--- src/rtl/branch_scanner_if.sv ---
// ---------------------------------------------------------------------------
// branch_scanner_if
//   Bundles the decode-side signals exchanged with the branch scanner.
//   master : fetch/decode side. Drives instruction, instr_valid and acc_zero;
//            observes the scan outputs.
//   slave  : branch scanner. Consumes the instruction stream and drives
//            pc_step, pc_dir, scanning, branch_done, depth and error.
// ---------------------------------------------------------------------------
interface branch_scanner_if #(
    parameter int OP_W    = 8,
    parameter int DEPTH_W = 8
);
    logic [OP_W-1:0]    instruction;
    logic               instr_valid;
    logic               acc_zero;
    logic               pc_step;
    logic               pc_dir;
    logic               scanning;
    logic               branch_done;
    logic [DEPTH_W-1:0] depth;
    logic               error;

    modport master (
        output instruction, instr_valid, acc_zero,
        input  pc_step, pc_dir, scanning, branch_done, depth, error
    );

    modport slave (
        input  instruction, instr_valid, acc_zero,
        output pc_step, pc_dir, scanning, branch_done, depth, error
    );
endinterface

--- src/rtl/branch_scanner.sv ---
// ---------------------------------------------------------------------------
// branch_scanner
//   Sequencer for BeeF conditional branches. A taken CBF (acc zero) or CBB
//   (acc non-zero) starts a scan that walks the PC one slot per step in the
//   branch direction, counting bracket nesting until the matching bracket is
//   under the PC. Normal decode is suppressed while scanning.
//
// Ports:
//   clock        rising-edge clock
//   reset        synchronous active-high reset
//   bus.instruction / bus.instr_valid   op_code at current PC, qualified
//   bus.acc_zero current data cell is zero (only looked at while idle)
//   bus.pc_step  one-cycle pulse: move PC one slot in direction pc_dir
//   bus.pc_dir   0 = forward, 1 = backward
//   bus.scanning scan in progress
//   bus.branch_done one-cycle pulse: PC rests on the matching bracket
//   bus.depth    current nesting depth
//   bus.error    sticky depth overflow, cleared only by reset
// ---------------------------------------------------------------------------
module branch_scanner #(
    parameter int              OP_W    = 8,
    parameter int              DEPTH_W = 8,
    parameter logic [OP_W-1:0] CBF_OP  = OP_W'(8'h5B),
    parameter logic [OP_W-1:0] CBB_OP  = OP_W'(8'h5D)
) (
    input  logic             clock,
    input  logic             reset,
    branch_scanner_if.slave  bus
);

    typedef enum logic [2:0] {
        IDLE  = 3'd0,
        STEP  = 3'd1,
        WAIT  = 3'd2,
        DONE  = 3'd3,
        ERROR = 3'd4
    } state_t;

    state_t             state, state_nxt;
    logic [DEPTH_W-1:0] depth_q, depth_nxt;
    logic               dir_q, dir_nxt;
    // Set for the first IDLE cycle after DONE: the matching bracket may still
    // be presented then and must not be taken as a new branch.
    logic               skip_q, skip_nxt;

    logic               is_same, is_opp;

    // Bracket classification relative to the current scan direction.
    always_comb begin
        is_same = 1'b0;
        is_opp  = 1'b0;
        if (dir_q) begin
            is_same = (bus.instruction == CBB_OP);
            is_opp  = (bus.instruction == CBF_OP);
        end else begin
            is_same = (bus.instruction == CBF_OP);
            is_opp  = (bus.instruction == CBB_OP);
        end
    end

    always_ff @(posedge clock) begin
        if (reset) begin
            state   <= IDLE;
            depth_q <= '0;
            dir_q   <= 1'b0;
            skip_q  <= 1'b0;
        end else begin
            state   <= state_nxt;
            depth_q <= depth_nxt;
            dir_q   <= dir_nxt;
            skip_q  <= skip_nxt;
        end
    end

    always_comb begin
        state_nxt = state;
        depth_nxt = depth_q;
        dir_nxt   = dir_q;
        skip_nxt  = 1'b0;

        unique case (state)
            IDLE: begin
                if (!skip_q && bus.instr_valid) begin
                    if (bus.instruction == CBF_OP && bus.acc_zero) begin
                        state_nxt = STEP;
                        dir_nxt   = 1'b0;
                        depth_nxt = DEPTH_W'(1);
                    end else if (bus.instruction == CBB_OP && !bus.acc_zero) begin
                        state_nxt = STEP;
                        dir_nxt   = 1'b1;
                        depth_nxt = DEPTH_W'(1);
                    end
                end
            end

            STEP: state_nxt = WAIT;

            WAIT: begin
                if (bus.instr_valid) begin
                    if (is_same) begin
                        // Nesting deeper than the counter can hold is fatal.
                        if (depth_q == '1) begin
                            state_nxt = ERROR;
                        end else begin
                            depth_nxt = depth_q + DEPTH_W'(1);
                            state_nxt = STEP;
                        end
                    end else if (is_opp) begin
                        depth_nxt = depth_q - DEPTH_W'(1);
                        state_nxt = (depth_q == DEPTH_W'(1)) ? DONE : STEP;
                    end else begin
                        state_nxt = STEP;
                    end
                end
            end

            DONE: begin
                state_nxt = IDLE;
                depth_nxt = '0;
                dir_nxt   = 1'b0;
                skip_nxt  = 1'b1;
            end

            ERROR: state_nxt = ERROR;

            default: begin
                state_nxt = IDLE;
                depth_nxt = '0;
                dir_nxt   = 1'b0;
            end
        endcase
    end

    // Moore outputs decoded straight from the state register.
    assign bus.pc_step     = (state == STEP);
    assign bus.scanning    = (state == STEP) || (state == WAIT) || (state == DONE);
    assign bus.branch_done = (state == DONE);
    assign bus.error       = (state == ERROR);
    assign bus.depth       = depth_q;
    assign bus.pc_dir      = dir_q;

endmodule
--- src/flat_wrapper.sv ---
// flat-port wrapper written by rule: the top's interface ports become plain ports
module branch_scanner_flat 
#(
    parameter int              OP_W    = 8,
    parameter int              DEPTH_W = 8,
    parameter logic [OP_W-1:0] CBF_OP  = OP_W'(8'h5B),
    parameter logic [OP_W-1:0] CBB_OP  = OP_W'(8'h5D)
)
  (clock, reset, bus_instruction, bus_instr_valid, bus_acc_zero, bus_pc_step, bus_pc_dir, bus_scanning, bus_branch_done, bus_depth, bus_error);
  branch_scanner_if #(.OP_W(OP_W), .DEPTH_W(DEPTH_W)) bus_i ();
  input  logic clock;
  input  logic reset;
  input wire logic [$bits(bus_i.instruction)-1:0] bus_instruction;
  input wire logic [$bits(bus_i.instr_valid)-1:0] bus_instr_valid;
  input wire logic [$bits(bus_i.acc_zero)-1:0] bus_acc_zero;
  output wire logic [$bits(bus_i.pc_step)-1:0] bus_pc_step;
  output wire logic [$bits(bus_i.pc_dir)-1:0] bus_pc_dir;
  output wire logic [$bits(bus_i.scanning)-1:0] bus_scanning;
  output wire logic [$bits(bus_i.branch_done)-1:0] bus_branch_done;
  output wire logic [$bits(bus_i.depth)-1:0] bus_depth;
  output wire logic [$bits(bus_i.error)-1:0] bus_error;
  assign bus_i.instruction = bus_instruction;
  assign bus_i.instr_valid = bus_instr_valid;
  assign bus_i.acc_zero = bus_acc_zero;
  assign bus_pc_step = bus_i.pc_step;
  assign bus_pc_dir = bus_i.pc_dir;
  assign bus_scanning = bus_i.scanning;
  assign bus_branch_done = bus_i.branch_done;
  assign bus_depth = bus_i.depth;
  assign bus_error = bus_i.error;
  branch_scanner #(.OP_W(OP_W), .DEPTH_W(DEPTH_W), .CBF_OP(CBF_OP), .CBB_OP(CBB_OP)) u_core (.clock(clock), .reset(reset), .bus(bus_i));
endmodule
--- config.mk ---
export PLATFORM = asap7
export DESIGN_NAME = branch_scanner_flat
export DESIGN_NICKNAME = d
export VERILOG_FILES = /design/src/rtl/branch_scanner_if.sv /design/src/rtl/branch_scanner.sv /design/src/flat_wrapper.sv
export SDC_FILE = /design/constraint.sdc
export NUM_CORES = 1
export LEC_CHECK = 0
export BUFFER_PORTS_ARGS = -buffer_cell BUFx2_ASAP7_75t_R
export CORE_MARGIN = 2
export CORE_UTILIZATION = 55
export CORNER = TC
export DETAILED_ROUTE_END_ITERATION = 12
export PLACE_DENSITY = 0.84
export SYNTH_ARGS = -nofsm -noshare
export SYNTH_HDL_FRONTEND = slang
export SYNTH_SLANG_ARGS = --single-unit
--- constraint.sdc ---
# times in ps, capacitances in fF
create_clock -name clock -period 360 [get_ports clock]
set_input_delay 18 -clock clock [delete_from_list [all_inputs] [get_ports clock]]
set_output_delay 18 -clock clock [all_outputs]
set_load 10 [all_outputs]
==> run_results.csv, run 1 <==
group,metric,value,unit
outcome,status,"completed",
critical_path,crit_required,391,ps
power,power_density,4430,nW/um^2
timing,hold_violations,0,
final_layout,antenna_cells,0,
critical_path,rr_worst_depth,7,
drt,wl_m3,172,um
critical_path,cp_max_fo,12,
critical_path,endpoint_kind,"flip-flop",
placement,hpwl,306,um
clock_network,clock_sinks,13,
logic_synthesis,synth_top_area_share,22.7,%
global_route,first_global_vias,1355,
placement,place.gp.congestion,0.526,
timing,rsz0062_at_grt,"false",
die,rows,19,
placement,io_buffer_count,24,
die,num_io_pins,25,
global_route,global_route.usage.total,5.00,%
final_layout,area_growth,18.4,%
drt,firstDrtPassIters,3,
global_route,grt_pass1_wl,596,um
clock_network,cts_tree,"done",
drt,wire_per_inst,1.73,um
drt,drtIter0Drc,28,
global_route,grt_max_degree,13,
timing,worst_pin_slew,91.7,ps
timing,skew,4.15,ps
clock_network,cts_hold_buffers,0,
critical_path,crit_arrival,357,ps
critical_path,critical_path.startpoint_type,"flip-flop",
final_layout,regArea,3.79,sq um
drt,routed-wl-m4,44,um
clock_network,clk_path_buf_depth,2,
timing,period_share,90.4,%
drt,ant_nets,0,
logic_synthesis,syn_nets,161,
final_layout,drive_above_1_share,30.7,%
die,core,28.0,sq um
timing,fmax,3070,MHz
final_layout,multi_input_area,11.3,sq um
logic_synthesis,syn-mean-instance-area,0.112,sq um
die,die-height,9.51,um
timing,fin_setup_tns,0,ps
power,leakage,0.0202,uW
logic_synthesis,synth_seq_cells,13,
timing,report.final.slew_viol_count,0,
die,dieArea,90.4,sq um
die,start_util,59.6,%
clock_network,insertion_delay,44,ps
logic_synthesis,yosysSeqAreaShare,22.7,%
logic_synthesis,yosys.area.top_type,"DFFHQNx1",
clock_network,ctsResizeCount,0,
worst_hold_path,hold_depth,3,
clock_network,clockRootBuffer,"BUFx2",
drt,vias_per_cell,6.98,
die,die_x,9.51,um
power,ir_worst_vdd,0.00218,V
drt,drc,0,
job,maxCapViolCount,0,
clock_network,cts_setup_buffers,0,
drt,drt-total-wl,370,um
critical_path,r2r_slack,34,ps
final_layout,fillCellCount,143,
global_route,grt_overflow,0,
clock_network,clkTransAtPathRegs,28,ps
clock_network,htreeDepth,1,
final_layout,utilization,70.6,%
drt,drt-m2-wl,132,um
clock_network,cts-buffers-inserted,3,
critical_path,crit_type,"flip-flop to flip-flop",
logic_synthesis,synth_cell_types,31,
logic_synthesis,synth.area.top_cells,"DFFHQNx1, OR3x1, AND4x1, NOR2x1, AND3x1",
timing,slew_headroom,71.3,%
timing,setup_viol,0,
final_layout,fin_nets,189,
drt,num_vias,1493,
worst_hold_path,min-delay-path-class,"input port to flip-flop",
logic_synthesis,yosysWarnings,1,
timing,min_period,326,ps
logic_synthesis,synth_cells,149,
logic_synthesis,netlist_area,16.7,sq um
placed cells by master (no fill, tap or decap), types with 2 or more instances in the layout:
master	netlist	layout
AOI21x1	3	3
OA21x2	5	5
BUFx2	3	27
OR4x1	3	3
BUFx3	1	6
OR3x1	14	14
AND4x1	10	10
INVx1	20	20
OA211x2	2	2
AO21x1	9	9
NOR2x1	11	11
OR5x1	2	2
AND5x1	4	4
XNOR2x2	2	2
OAI21x1	5	5
DFFHQNx1	13	13
AND2x2	4	4
AO22x1	2	2
NAND2x1	9	9
OR2x2	3	3
AND3x1	10	10
OAI22x1	3	3
registers in the layout, indices dropped and copies added, names as in the netlist:
name	flops
u_core.bus.pc_dir	1
u_core.bus.depth	8
u_core.state	3
u_core.skip_q	1
cell families (layout without fill, tap and decap cells):
logic type | after synthesis | count (layout) | share of synthesized area [%]
flops | 13 | 13 | 22.7
compound gates | 31 | 31 | 21.2
simple gates | 74 | 74 | 42.5
buf+inv | 27 | 54 | 9.70
xor+xnor | 4 | 4 | 3.93
worst max-delay path, cell delays in order, from the launching register on:
cell,delay [ps]
DFFHQNx1,68
INVx1,23
OR3x1,23
AO21x1,54
OR3x1,33
AND4x1,46
AND5x1,46
OR3x1,18
where the power goes:
part / internal [uW] / switching, uW / total, uW / leakage, uW
registers: 42.5 / 0.0476 / 42.5 / 0.00284
logic: 3.98 / 5.34 / 9.34 / 0.0169
clock network: 20.2 / 15.5 / 35.7 / 0.000512
total: 66.6 / 20.9 / 87.5 / 0.0202
final timing paths:
| kind | from | end |
|---|---|---|
| min | reset | u_core.state[2]$_SDFFE_PP0P_ |
| max reg2reg | u_core.bus.pc_dir$_SDFFE_PP0P_ | u_core.bus.depth[5]$_SDFFE_PP0P_ |
| min reg2reg | u_core.bus.depth[7]$_SDFFE_PP0P_ | u_core.bus.depth[7]$_SDFFE_PP0P_ |
| max | u_core.bus.pc_dir$_SDFFE_PP0P_ | u_core.bus.depth[5]$_SDFFE_PP0P_ |
cell type report:
type / instances / share of cell area [%]
timing repair buffer: 30 / 11.5
sequential: 13 / 19.2
inverter: 20 / 4.43
multi-input combinational: 109 / 57.1
tap: 38 / 5.61
clock buffer: 4 / 2.14
per-layer routing:
| layer | part of all wire [%] | global-route usage, % | vias up |
|---|---|---|---|
| M1 | - | - | 586 |
| M2 | 36 | 10.7 | 770 |
| M3 | 46 | 9.70 | 116 |
| M4 | 12 | 1.95 | 21 |
| M5 | 5.7 | 2.02 | 0 |
| M6 | 0 | 0 | 0 |
| M7 | 0 | 0 | - |
cells in the mapped netlist:
cell type  number
INVx1          20
OR3x1          14
DFFHQNx1       13
NOR2x1         11
AND3x1         10
AND4x1         10
AO21x1          9
NAND2x1         9
OA21x2          5
OAI21x1         5
AND2x2          4
AND5x1          4
AOI21x1         3
BUFx2           3
BUFx6f          3
OAI22x1         3
OR2x2           3
OR4x1           3
AO22x1          2
OA211x2         2
OR5x1           2
XNOR2x2         2
AO221x1         1
BUFx3           1
NAND2x2         1
NAND3x1         1
NOR3x1          1
OA31x2          1
OR5x2           1
XNOR2x1         1
XOR2x2          1
through the flow:
stage | std cells | hold WS [ps] | worst slack, ps | cell area, sq um | total power (uW)
2_1_floorplan | 149 | 34.2 | 13.5 | 16.7 | 50.0
3_5_place_dp | 210 | 60.8 | 41.1 | 19.3 | 53.7
6_report | 214 | 9.63 | 34.4 | 19.7 | 87.5
4_1_cts | 214 | 8.21 | 37.5 | 19.7 | 87.7
5_1_grt | 214 | 8.30 | 24.5 | 19.7 | 89.6
3_3_place_gp | 210 | 60.8 | 46.3 | 19.3 | 53.4
No activity file was read; power rests on OpenSTA's default activity.
==> run 2, diff against run 1 <==
GPL_TIMING_DRIVEN = 0   (was default)
REMOVE_ABC_BUFFERS = 1   (was default)
==> run 2 against run 1 <==
Clock skew is 0.40 ps lower. Sequential power hardly changed. Register-to-register slack worse by 27 ps. Critical path type unchanged. Critical endpoint is now u_core.bus.depth[3]$_SDFFE_PP0P_.
==> run_results.csv, run 2 (same netlist as run 1, synthesis figures left out) <==
group,metric,value,unit
die,core,28.0,sq um
critical_path,slowest_delay,90,ps
drt,drt-total-wl,350,um
timing,worst_pin_slew,93.5,ps
final_layout,final_common_cell,"BUFx2",
timing,report.final.slew_viol_count,0,
global_route,grt_pass1_wl,567,um
die,num_io_pins,25,
placement,place.gp.congestion,0.513,
placement,post-place-cells,204,
timing,rsz0062_at_grt,"false",
die,start_util,59.6,%
drt,vias_per_cell,6.73,
drt,ant_nets,0,
worst_hold_path,min-delay-path-class,"input port to flip-flop",
final_layout,largest_reg_flops,8,
timing,slew_headroom,70.8,%
job,maxCapViolCount,0,
critical_path,crit_chain,"OR5x1 > OR3x1 > OR3x1 > OA21x2 > AO21x1 > OA31x2 > OAI21x1",
power,leakage,0.0188,uW
critical_path,endpoint_kind,"flip-flop",
timing,skew,3.76,ps
clock_network,clock_sinks,13,
die,die_x,9.51,um
global_route,first_global_vias,1303,
timing,min_period,353,ps
clock_network,htreeDepth,1,
critical_path,cp_max_fo,13,
clock_network,clk_path_buf_depth,2,
timing,period_share,98.1,%
die,rows,19,
critical_path,crit_top_cell,"OR3x1",
final_layout,fin_nets,183,
clock_network,clockRootBuffer,"BUFx2",
critical_path,crit_arrival,384,ps
global_route,global_route.usage.total,4.79,%
timing,setup_viol,0,
power,ir_worst_vdd,0.00247,V
power,power_density,4070,nW/um^2
final_layout,area_growth,14.6,%
global_route,grt_max_degree,14,
drt,firstDrtPassIters,3,
final_layout,antenna_cells,0,
final_layout,layout_common_cells,"BUFx2, INVx1, OR3x1",
critical_path,crit_family,"simple AND/OR/NAND/NOR gates",
global_route,grt_overflow,0,
critical_path,critical_path.startpoint_type,"flip-flop",
drt,drc,0,
critical_path,crit_required,391,ps
placement,hpwl,286,um
timing,setup_ws,7.02,ps
critical_path,r2r_slack,7,ps
critical_path,crit_type,"flip-flop to flip-flop",
clock_network,cts_hold_buffers,0,
clock_network,cts_setup_buffers,0,
final_layout,final_cells,208,
critical_path,crit_slowest_cell,"DFFHQNx2",
die,die-height,9.51,um
clock_network,cts-buffers-inserted,3,
clock_network,insertion_delay,43,ps
drt,num_vias,1400,
timing,fmax,2830,MHz
outcome,status,"completed",
drt,drtIter0Drc,67,
die,dieArea,90.4,sq um
drt,wire_per_inst,1.68,um
critical_path,path_buf_inv,0,
timing,hold_violations,0,
clock_network,cts_tree,"done",
placement,io_buffer_count,24,
final_layout,drive_above_1_share,29.4,%
clock_network,clkTransAtPathRegs,24,ps
placement,pre_cts_slack,-3.06,ps
-- run 2: cell types whose count changed in the layout (fill, tap and decap cells not counted) --
| cell | change |
|---|---|
| BUFx2 | +1 |
| DFFHQNx1 | -2 |
| BUFx10 | -1 |
| BUFx3 | -6 |
| DFFHQNx2 | +2 |
-- run 2: repair_timing --
action | 4_1_cts | 5_1_grt
pin swaps | 0 | 0
endpoints found under the setup margin | 1 | 1
gates resized for setup | 1 | 1
-- run 2: worst paths after layout --
check,from,endpoint,cells past startpoint
setup / recovery,u_core.bus.depth[0]$_SDFFE_PP0P_,u_core.bus.depth[3]$_SDFFE_PP0P_,7
setup reg to reg,u_core.bus.depth[0]$_SDFFE_PP0P_,u_core.bus.depth[3]$_SDFFE_PP0P_,7
hold reg to reg,u_core.bus.depth[7]$_SDFFE_PP0P_,u_core.bus.depth[7]$_SDFFE_PP0P_,1
hold / removal,reset,u_core.state[2]$_SDFFE_PP0P_,3
-- run 2: through the flow --
| step | area, sq um | total power [uW] | hold slack (ps) | utilization (%) | TNS, ps |
|---|---|---|---|---|---|
| 2_1_floorplan | 15.9 | 49.5 | 34.2 | - | 0 |
| 3_3_place_gp | 18.8 | 53.4 | 60.8 | 67.2 | -2.91 |
| 3_5_place_dp | 18.8 | 53.7 | 61.3 | 67.2 | -3.06 |
| 4_1_cts | 19.1 | 77.6 | 13.8 | 68.3 | 0 |
| 5_1_grt | 19.1 | 79.9 | 13.4 | 68.3 | 0 |
| 6_report | 19.1 | 77.8 | 14.6 | 68.3 | 0 |
-- run 2: report_power, final --
part / internal [uW] / switching [uW] / total (uW)
sequential: 42.5 / 0.109 / 42.6
clock: 11.3 / 14.7 / 26.0
combinational: 3.96 / 5.28 / 9.25
total: 57.8 / 20.1 / 77.8
-- run 2: routing by layer --
| layer | up-vias | wire [um] | global-route usage (%) |
|---|---|---|---|
| M2 | 720 | 132 | 10.2 |
| M4 | 18 | 31 | 2.49 |
| M1 | 574 | - | - |
| M5 | 0 | 25 | 2.20 |
| M3 | 88 | 161 | 8.67 |
| M7 | - | 0 | 0 |
| M6 | 0 | 0 | 0 |
-- run 2: layout make-up --
cell class              instances  area (sq um)
flip-flops and latches         13          3.82
multi-input cells             109          11.3
repair buffers                 24          1.75
fillers                       161          8.86
inverters                      20         0.875
clock buffers                   4         0.292
well taps                      38          1.11
-- run 2: worst register-to-register path: stages (launching register included) --
cell      delay (ps)
DFFHQNx2          90
OR5x1             60
OR3x1             39
OR3x1             32
OA21x2            25
AO21x1            42
OA31x2            43
OAI21x1           12
==> run 3, diff against run 2 <==
CORE_UTILIZATION = 50   (was 55)
PLACE_DENSITY = 0.81   (was 0.84)
clock period = 300 ps   (was 360 ps; I/O delays follow)
==> run 3 against run 2 <==
Final area is 9.7% higher. Sequential share of layout area decreased by 1.6 points. Sequential power up 20%. Global-route usage decreased by 0.084 points. Combinational power is 32% higher. Non-clock buffer count up 18.
==> run_results.csv, run 3 (same netlist as run 1, synthesis figures left out) <==
group,metric,value,unit
outcome,status,"completed",
clock_network,clock_sinks,13,
die,rows,20,
clock_network,htreeDepth,1,
drt,ant_nets,0,
clock_network,insertion_delay,43,ps
power,power_frac_comb,12.9,%
drt,vias_per_cell,6.81,
final_layout,fin_nets,201,
critical_path,path_buf_inv,0,
critical_path,crit_required,333,ps
critical_path,crit_top_cell,"OR3x1",
timing,rsz0062_at_grt,"true",
clock_network,cts_tree,"done",
final_layout,largest_reg_flops,8,
die,dieArea,95.6,sq um
clock_network,cts_hold_buffers,0,
critical_path,rr_worst_depth,7,
global_route,first_global_vias,1353,
critical_path,rr_endpoint,"u_core.bus.depth[3]$_SDFFE_PP0P_",
timing,slew_headroom,77.4,%
die,core,30.6,sq um
drt,drtIter0Drc,67,
final_layout,antenna_cells,0,
job,maxCapViolCount,0,
worst_hold_path,min-delay-path-class,"input port to flip-flop",
clock_network,clkTransAtPathRegs,26,ps
critical_path,slowest_delay,64,ps
drt,drc,0,
final_layout,multi_input_area,11.4,sq um
placement,place.gp.congestion,0.502,
die,die_x,9.78,um
critical_path,crit_family,"simple AND/OR/NAND/NOR gates",
die,start_util,54.5,%
timing,period_share,99.7,%
power,power_frac_seq,53.9,%
drt,drt-total-wl,381,um
critical_path,critical_path.startpoint_type,"flip-flop",
power,leakage,0.0230,uW
placement,pre_cts_slack,-65.5,ps
critical_path,cp.depth,7,
critical_path,crit_type,"flip-flop to flip-flop",
power,finalPower,94.8,uW
die,num_io_pins,25,
drt,firstDrtPassIters,3,
final_layout,final_cells,228,
die,die-height,9.78,um
drt,num_vias,1553,
worst_hold_path,hp-start,"reset",
timing,worst_pin_slew,72.2,ps
critical_path,crit_chain,"OR5x1 > OR3x1 > OR3x1 > OA21x2 > AO21x2 > OA31x2 > OAI21x1",
clock_network,cts-buffers-inserted,3,
final_layout,regArea,3.86,sq um
timing,hold_ws,7.15,ps
final_layout,final_common_cell,"BUFx2",
critical_path,cp_max_fo,6,
worst_hold_path,hold_depth,3,
final_layout,drive_above_1_share,40.4,%
final_layout,area_growth,25.7,%
final_layout,fillCellCount,180,
global_route,grt_overflow,0,
placement,io_buffer_count,24,
global_route,global_route.usage.total,4.70,%
power,switching_power,24.8,uW
placement,post-place-cells,206,
worst_hold_path,hold_path_end,"u_core.state[2]$_SDFFE_PP0P_",
power,power_density,4520,nW/um^2
timing,hold_violations,0,
global_route,grt_max_degree,13,
clock_network,clk_path_buf_depth,2,
critical_path,endpoint_kind,"flip-flop",
timing,skew,2.67,ps
final_layout,layout_common_cells,"BUFx2, INVx1, BUFx3",
timing,fmax,3340,MHz
critical_path,reg2reg_from,"u_core.bus.depth[2]$_SDFFE_PP0P_",
critical_path,crit_arrival,332,ps
timing,report.final.slew_viol_count,0,
power,ir_worst_vdd,0.00290,V
critical_path,r2r_slack,1,ps
timing,setup_viol,0,
timing,min_period,299,ps
timing,setup_ws,0.962,ps
power,intPower,70.0,uW
critical_path,crit_slowest_cell,"DFFHQNx2",
power,power_frac_clock,33.3,%
power,p_sw_share,26.2,%
drt,wire_per_inst,1.67,um
placement,hpwl,285,um
clock_network,clockRootBuffer,"BUFx2",
global_route,grt_pass1_wl,609,um
[run 3: cell types whose count changed in the layout (fill, tap and decap cells not counted), sizes merged]
cell / change
BUF: +18
[run 3: worst max path at each step]
| stage | from | end |
|---|---|---|
| final | u_core.bus.depth[2]$_SDFFE_PP0P_ | u_core.bus.depth[3]$_SDFFE_PP0P_ |
| after global routing | u_core.bus.depth[2]$_SDFFE_PP0P_ | u_core.bus.depth[3]$_SDFFE_PP0P_ |
| after CTS | u_core.bus.depth[0]$_SDFFE_PP0P_ | u_core.bus.depth[3]$_SDFFE_PP0P_ |
| after detailed placement | u_core.bus.depth[0]$_SDFFE_PP0P_ | u_core.bus.depth[3]$_SDFFE_PP0P_ |
| after global placement | u_core.bus.depth[0]$_SDFFE_PP0P_ | u_core.bus.depth[3]$_SDFFE_PP0P_ |
| after floorplan | u_core.bus.pc_dir$_SDFFE_PP0P_ | u_core.bus.depth[3]$_SDFFE_PP0P_ |
[run 3: timing repair]
item / 4_1_cts / 5_1_grt
setup endpoints to repair: 9 / 5
setup buffers: 11 / 7
pin swaps: 4 / 3
resized for setup: 9 / 3
[run 3: power groups by stage]
| stage | registers (uW) | logic [uW] | clock network (uW) |
|---|---|---|---|
| after global routing | 51.0 | 12.7 | 33.4 |
| after global placement | 53.4 | 10.8 | 0 |
| final | 51.0 | 12.2 | 31.5 |
| after detailed placement | 53.4 | 11.1 | 0 |
| after floorplan | 53.3 | 6.04 | 0 |
| after CTS | 51.0 | 11.4 | 32.1 |
[run 3: layout make-up]
type	count	share of cell area [%]
clock buffer	4	1.39
inverter	20	4.17
multi-input combinational	109	54.3
sequential	13	18.4
tap	40	5.56
timing repair buffer	42	16.1
[run 3: per-layer routing]
layer	up-vias	GRT usage (%)	routed length, um
M6	0	0	0
M7	-	0	0
M4	19	1.65	38
M3	100	8.60	179
M5	0	2.30	23
M2	824	10.4	139
M1	610	-	-
[run 3: stage by stage]
step | area (sq um) | util (%) | setup TNS (ps)
finish | 21.0 | 68.5 | 0
global route | 21.0 | 68.5 | -5.15
CTS | 20.3 | 66.2 | -1.46
detailed placement | 18.9 | 61.6 | -345
global placement | 18.9 | 61.6 | -326
floorplan | 15.9 | - | -303
[run 3: worst min-delay path, delay by kind of cell]
family | cells | cell delay (ps)
AND/OR/NAND/NOR | 2 | 34
buffers and inverters | 1 | 19
